File: src/rtl/ahb_apb_bridge_mc.sv
// AHB-Lite slave bridging one address slot onto NUM_SLV APB peripherals.
// Two-cycle AHB ERROR on decode, size, PSLVERR or ACCESS timeout faults.
module ahb_apb_bridge_mc #(
  parameter int ADDR_W  = 32,
  parameter int DATA_W  = 32,
  parameter int NUM_SLV = 4,
  parameter int SLV_AW  = 12,
  parameter int TIMEOUT = 255
) (
  input  logic                      HCLK,
  input  logic                      HRESETn,
  input  logic                      HSEL,
  input  logic [ADDR_W-1:0]         HADDR,
  input  logic [1:0]                HTRANS,
  input  logic                      HWRITE,
  input  logic [2:0]                HSIZE,
  input  logic                      HREADY,
  input  logic [DATA_W-1:0]         HWDATA,
  output logic [DATA_W-1:0]         HRDATA,
  output logic                      HREADYOUT,
  output logic [1:0]                HRESP,
  output logic [ADDR_W-1:0]         PADDR,
  output logic                      PWRITE,
  output logic [DATA_W-1:0]         PWDATA,
  output logic                      PENABLE,
  output logic [NUM_SLV-1:0]        PSEL,
  input  logic [NUM_SLV*DATA_W-1:0] PRDATA,
  input  logic [NUM_SLV-1:0]        PREADY,
  input  logic [NUM_SLV-1:0]        PSLVERR,
  input  logic                      err_clr,
  output logic [2:0]                err_status
);

  localparam int IDX_W   = (NUM_SLV > 1) ? $clog2(NUM_SLV) : 1;
  localparam int CNT_W   = (TIMEOUT > 1) ? $clog2(TIMEOUT) : 1;
  localparam int TO_LAST = (TIMEOUT > 0) ? TIMEOUT - 1 : 0;

  localparam logic [2:0]     MAX_SIZE = 3'($clog2(DATA_W / 8));
  localparam logic [IDX_W:0] SLV_LIM  = (IDX_W + 1)'(NUM_SLV);

  localparam logic [2:0] IDLE   = 3'd0;
  localparam logic [2:0] SETUP  = 3'd1;
  localparam logic [2:0] ACCESS = 3'd2;
  localparam logic [2:0] DONE   = 3'd3;
  localparam logic [2:0] ERR1   = 3'd4;
  localparam logic [2:0] ERR2   = 3'd5;

  logic [2:0]        state_q, state_d;
  logic [IDX_W-1:0]  idx_q, idx_d;
  logic [SLV_AW-1:0] addr_q, addr_d;
  logic              write_q, write_d;
  logic [DATA_W-1:0] pwdata_q, pwdata_d;
  logic [DATA_W-1:0] hrdata_q, hrdata_d;
  logic [CNT_W-1:0]  cnt_q, cnt_d;
  logic [2:0]        err_q, err_d;
  logic [2:0]        err_ev;

  logic [IDX_W-1:0]   haddr_idx;
  logic               idx_bad;
  logic               size_bad;
  logic               can_accept;
  logic               accept;
  logic               apb_act;
  logic               sel_ready;
  logic               sel_err;
  logic [DATA_W-1:0]  sel_rdata;
  logic [NUM_SLV-1:0] sel_onehot;
  logic               unused_ok;

  assign haddr_idx  = (NUM_SLV > 1) ? HADDR[SLV_AW +: IDX_W] : '0;
  assign idx_bad    = {1'b0, haddr_idx} >= SLV_LIM;
  assign size_bad   = HSIZE > MAX_SIZE;
  assign can_accept = (state_q == IDLE) || (state_q == DONE) ||
                      (state_q == ERR2);
  assign accept     = can_accept & HSEL & HREADY & HTRANS[1];
  assign unused_ok  = ^{HTRANS[0], HADDR};

  // Only the addressed slave's response is ever looked at.
  always_comb begin
    sel_onehot = '0;
    sel_ready  = 1'b0;
    sel_err    = 1'b0;
    sel_rdata  = '0;
    for (int i = 0; i < NUM_SLV; i++) begin
      if (idx_q == IDX_W'(i)) begin
        sel_onehot[i] = 1'b1;
        sel_ready     = PREADY[i];
        sel_err       = PSLVERR[i];
        sel_rdata     = PRDATA[i*DATA_W +: DATA_W];
      end
    end
  end

  always_comb begin
    state_d  = state_q;
    idx_d    = idx_q;
    addr_d   = addr_q;
    write_d  = write_q;
    pwdata_d = pwdata_q;
    hrdata_d = hrdata_q;
    cnt_d    = cnt_q;
    err_ev   = 3'b000;
    unique case (state_q)
      IDLE, DONE, ERR2: begin
        state_d = IDLE;
        if (accept) begin
          idx_d   = haddr_idx;
          addr_d  = HADDR[SLV_AW-1:0];
          write_d = HWRITE;
          if (idx_bad || size_bad) begin
            state_d   = ERR1;
            err_ev[0] = 1'b1;
          end else begin
            state_d = SETUP;
          end
        end
      end
      SETUP: begin
        state_d = ACCESS;
        cnt_d   = '0;
        if (write_q) pwdata_d = HWDATA;
      end
      ACCESS: begin
        cnt_d = cnt_q + CNT_W'(1);
        // A late PREADY on the final allowed cycle still completes.
        if (sel_ready) begin
          if (sel_err) begin
            state_d   = ERR1;
            err_ev[1] = 1'b1;
          end else begin
            state_d = DONE;
            if (!write_q) hrdata_d = sel_rdata;
          end
        end else if ((TIMEOUT != 0) && (cnt_q == CNT_W'(TO_LAST))) begin
          state_d   = ERR1;
          err_ev[2] = 1'b1;
        end
      end
      ERR1: state_d = ERR2;
      default: state_d = IDLE;
    endcase
    err_d = (err_clr ? 3'b000 : err_q) | err_ev;
  end

  always_ff @(posedge HCLK or negedge HRESETn) begin
    if (!HRESETn) begin
      state_q  <= IDLE;
      idx_q    <= '0;
      addr_q   <= '0;
      write_q  <= 1'b0;
      pwdata_q <= '0;
      hrdata_q <= '0;
      cnt_q    <= '0;
      err_q    <= 3'b000;
    end else begin
      state_q  <= state_d;
      idx_q    <= idx_d;
      addr_q   <= addr_d;
      write_q  <= write_d;
      pwdata_q <= pwdata_d;
      hrdata_q <= hrdata_d;
      cnt_q    <= cnt_d;
      err_q    <= err_d;
    end
  end

  assign apb_act    = (state_q == SETUP) || (state_q == ACCESS);
  assign PSEL       = apb_act ? sel_onehot : '0;
  assign PENABLE    = state_q == ACCESS;
  assign PWRITE     = write_q;
  assign PADDR      = ADDR_W'(addr_q);
  // SETUP forwards the live data-phase word; ACCESS replays the captured copy.
  assign PWDATA     = ((state_q == SETUP) && write_q) ? HWDATA : pwdata_q;
  assign HREADYOUT  = can_accept;
  assign HRESP      = ((state_q == ERR1) || (state_q == ERR2)) ? 2'b01 : 2'b00;
  assign HRDATA     = hrdata_q;
  assign err_status = err_q;

endmodule

File: config.mk
export PLATFORM = ihp-sg13g2
export DESIGN_NAME = ahb_apb_bridge_mc
export DESIGN_NICKNAME = d
export VERILOG_FILES = /design/src/rtl/ahb_apb_bridge_mc.sv
export SDC_FILE = /design/constraint.sdc
export NUM_CORES = 1
export LEC_CHECK = 0
export BUFFER_PORTS_ARGS = -buffer_cell sg13g2_buf_2
export CORE_UTILIZATION = 49
export DETAILED_ROUTE_END_ITERATION = 16
export GPL_TIMING_DRIVEN = 1
export HOLD_SLACK_MARGIN = 0.08
export PLACE_DENSITY = 0.9
export SYNTH_ARGS = -nofsm -noshare
export SYNTH_HDL_FRONTEND = slang
export SYNTH_SLANG_ARGS = --single-unit
File: constraint.sdc
create_clock -name HCLK -period 2.1 [get_ports HCLK]
set_input_delay 0.21 -clock HCLK [delete_from_list [all_inputs] [get_ports HCLK]]
set_output_delay 0.21 -clock HCLK [all_outputs]
set_load 0.01 [all_outputs]
==> impl_results.md <==
- Placed Area: 10,900 sq um
- Reg2Reg Depth: 6
- CTS max path bufs: 2
- Critical R2R Launch: idx_q[1]
- CTS Buf Count: 17
- Reg power frac: 49.5%
- Clock Power Share: 13.4%
- Combinational Power Share: a little under two fifths
- Clock Latency Late Sink: 340 ps
- Total gr overflow: 0
- DR WL/cell: about 36 um
- DR pass1 iterations: 4
- Ratio of cells with drive above 1 in the final layout: 45.0%
- Clock transition at path regs: around 40 ps
- Final Max Tran Viols: 0
- Vias per cell: slightly below 6
- Die X: around 170 um
- Core area: between 15,000 and 20,000 sq um
- NetSw: 1900 uW
- GR Util All Layers: 11.0%
- Critical Path RT: between 1500 and 2000 ps
- Failing checks: fanout limit
- Sequential share of the synthesized area: around 54%
- Post-CTS setup buffers: 0
- PwrDens: between 600 and 700 nW/um^2
- Clk Tree Root Cell: buf_4
- Worst Clk Skew: roughly 3.3 ps
- Die footprint: 27,800 sq um
- Worst Hold End: pwdata_q[16]
- Port bufs: roughly 280
- Synth area leaders: dfrbpq_1, mux2_1, mux4_1
- Initial Util: 50.4%
- Peak supply drop: 6.97 mV
- Starting DRC count in detailed routing: 268
- Row cnt: 34
- Leak Pwr: 0.422 uW
- Critical path capture point type: output port
- Gpl congestion: between 0.6 and 0.7
- Max stage delay on crit path: ~220 ps
- CTS tree: done
- Period utilisation layout: 91.1%
- Syn. warnings: 1
- Total wire length: 24.1 mm
- Status: finished with violations
- Register-to-Register Setup Slack: ~480 ps
- Yosys reg bits: 93
- Detailed Place HPWL: between 15 and 20 mm
- DRT antenna net count: 0
- Largest net degree at the start of global routing: 17
- RSZ-0062 raised after global routing: no
- Residual DRC count: 0
- Hold_sp: HWDATA[16]
- Final setup viols: 0
- Ys flop type: dfrbpq_1
- Internal power: about 5700 uW
- Fmax achieved: 522 MHz
- Most used cell, CP: buf_2
- Worst r2r dst: HRDATA[6]
- Syn Area/Cell: approximately 26 sq um
- Num ports: 319
- Worst-Margin Slew: around 370 ps
- Max-slew headroom: 85.3%
- Max-fanout violation count: 1
- Initial antenna violation count: 0
- Top cell type by total area after synthesis: dfrbpq_1
- Sw Ratio: 25.1%
- Worst Path Max Fanout: 8
- Post-synth top area share: between 50% and 60%
- CTS Sinks: 93
- N_diodes: 0
- Post-synth cell types: 29
- Crit Path Class: reg2out
- Hold WC Path Type: in2reg
- Fin area: between 10,000 and 15,000 sq um
- H-tree Lvls: 4
- Crit-path slowest cell: dfrbpq_1
- Final Hold Fails: 0
- MaxCap Viol Count: 0
- First-pass GRT wire length: about 34 mm
- Vias: around 3,900
- Hold Crit Depth: 2
- Layout Nets: between 800 and 900
- WP data arrival: 1700 ps
- Cells after Synth: approximately 330
- Crit-path cells: nor2_1, and2_1, nand2_2, buf_2, buf_1, mux2_1, buf_2
- P&R area growth vs syn: 40.5%
- Post-Syn Area: about 8500 sq um
- N_taps: 0
- Critical Path Start Type: register
- Vias in the first global route: approximately 4,200
- Die height: roughly 170 um
- Setup TNS: 0 ps
- Min cycle time layout: about 1900 ps
[metrics by stage]
step / util (%) / setup WS, ps / hold WS [ps] / instances / power, uW
floorplan: - / 819 / 284 / 347 / 5440
global placement: 65.0 / 509 / 283 / 621 / 6370
detailed placement: 65.0 / 442 / 290 / 621 / 6480
CTS: 69.5 / 53.4 / 80.5 / 663 / 7520
global route: 70.8 / 56.0 / 77.5 / 676 / 7890
finish: 70.8 / 186 / 101 / 676 / 7580
[flip-flops by register name, indices dropped and copies added (netlist names)]
signal and count:
HRDATA 32, PWRITE 1, addr_q 12, cnt_q 8, err_status 3, idx_q 2, pwdata_q 32, state_q 3
[worst max path at each step]
stage | startpoint | end | slack, ps | cells past startpoint
after CTS | state_q[1] | PWDATA[12] | 50 | 7
after global placement | state_q[2] | PWDATA[16] | 510 | 7
after floorplan | idx_q[1] | HRDATA[0] | 820 | 8
final | state_q[1] | PWDATA[12] | 190 | 7
after detailed placement | state_q[1] | PWDATA[11] | 440 | 7
after global routing | state_q[1] | PWDATA[14] | 60 | 7
[Yosys cell counts, types with 3 or more instances]
master / number
nor3_1: 4
nand2b_1: 3
nand2_1: 13
inv_1: 11
mux4_1: 33
buf_16: 4
a21oi_1: 5
mux2_1: 83
or2_1: 3
buf_2: 5
a22oi_1: 4
nand3_1: 6
buf_1: 28
nor2_1: 6
dfrbpq_1: 93
o21ai_1: 8
[worst max-delay path, delay by kind of cell (launching register included)]
kind	cells	cell delay, ps
mux	1	200
simple gates	3	500
buf+inv	3	440
flops	1	220
[placed cells by master, fill, tap and decap left out, types with 4 or more instances in the layout]
cell | synthesis | final
tielo | 1 | 21
dlygate4sd3_1 | 0 | 35
nor2_1 | 6 | 6
a21oi_1 | 5 | 5
inv_1 | 11 | 14
mux2_1 | 83 | 83
buf_8 | 2 | 16
o21ai_1 | 8 | 8
nand3_1 | 6 | 6
nand2_1 | 13 | 12
buf_2 | 5 | 283
buf_1 | 28 | 30
dfrbpq_1 | 93 | 93
nor3_1 | 4 | 4
mux4_1 | 33 | 33
a22oi_1 | 4 | 4
[power groups by stage]
stage          combinational [uW]  sequential, uW  clock, uW
3_3_place_gp                 2650            3720          0
5_1_grt                      2980            3810       1100
4_1_cts                      2760            3740       1020
2_1_floorplan                1680            3770          0
6_report                     2810            3750       1020
3_5_place_dp                 2720            3760          0
[per-layer routing]
metal,GRT usage [%],vias up,wire [um]
Metal1,-,1961,-
Metal2,27.4,1862,12900
Metal3,17.6,73,10800
Metal4,0.147,0,471
Metal5,0,-,0
[logic make-up after synthesis]
family,count (synthesis),share of synthesized area (%)
multiplexers,116,32.6
buffers and inverters,51,6.46
XOR/XNOR,3,0.513
AND/OR/NAND/NOR,45,4.66
other,1,0.0855
AO/OA/AOI/OAI,18,2.05
flip-flops,93,53.7
[final cells by class]
cell class              count  area [sq um]
clock buffers              17           392
tie cells                  21           152
clock inverters             3          16.3
flip-flops and latches     93          4560
fillers                   675          4920
multi-input cells         182          3380
inverters                  12          70.8
repair buffers            348          3360
[timing repair]
action	4_1_cts	5_1_grt
hold buffers	22	13
endpoints found under the hold margin	23	13
endpoints found under the setup margin	0	6
gates resized for setup	0	1
Note: power is estimated with default switching activity, not from simulation.
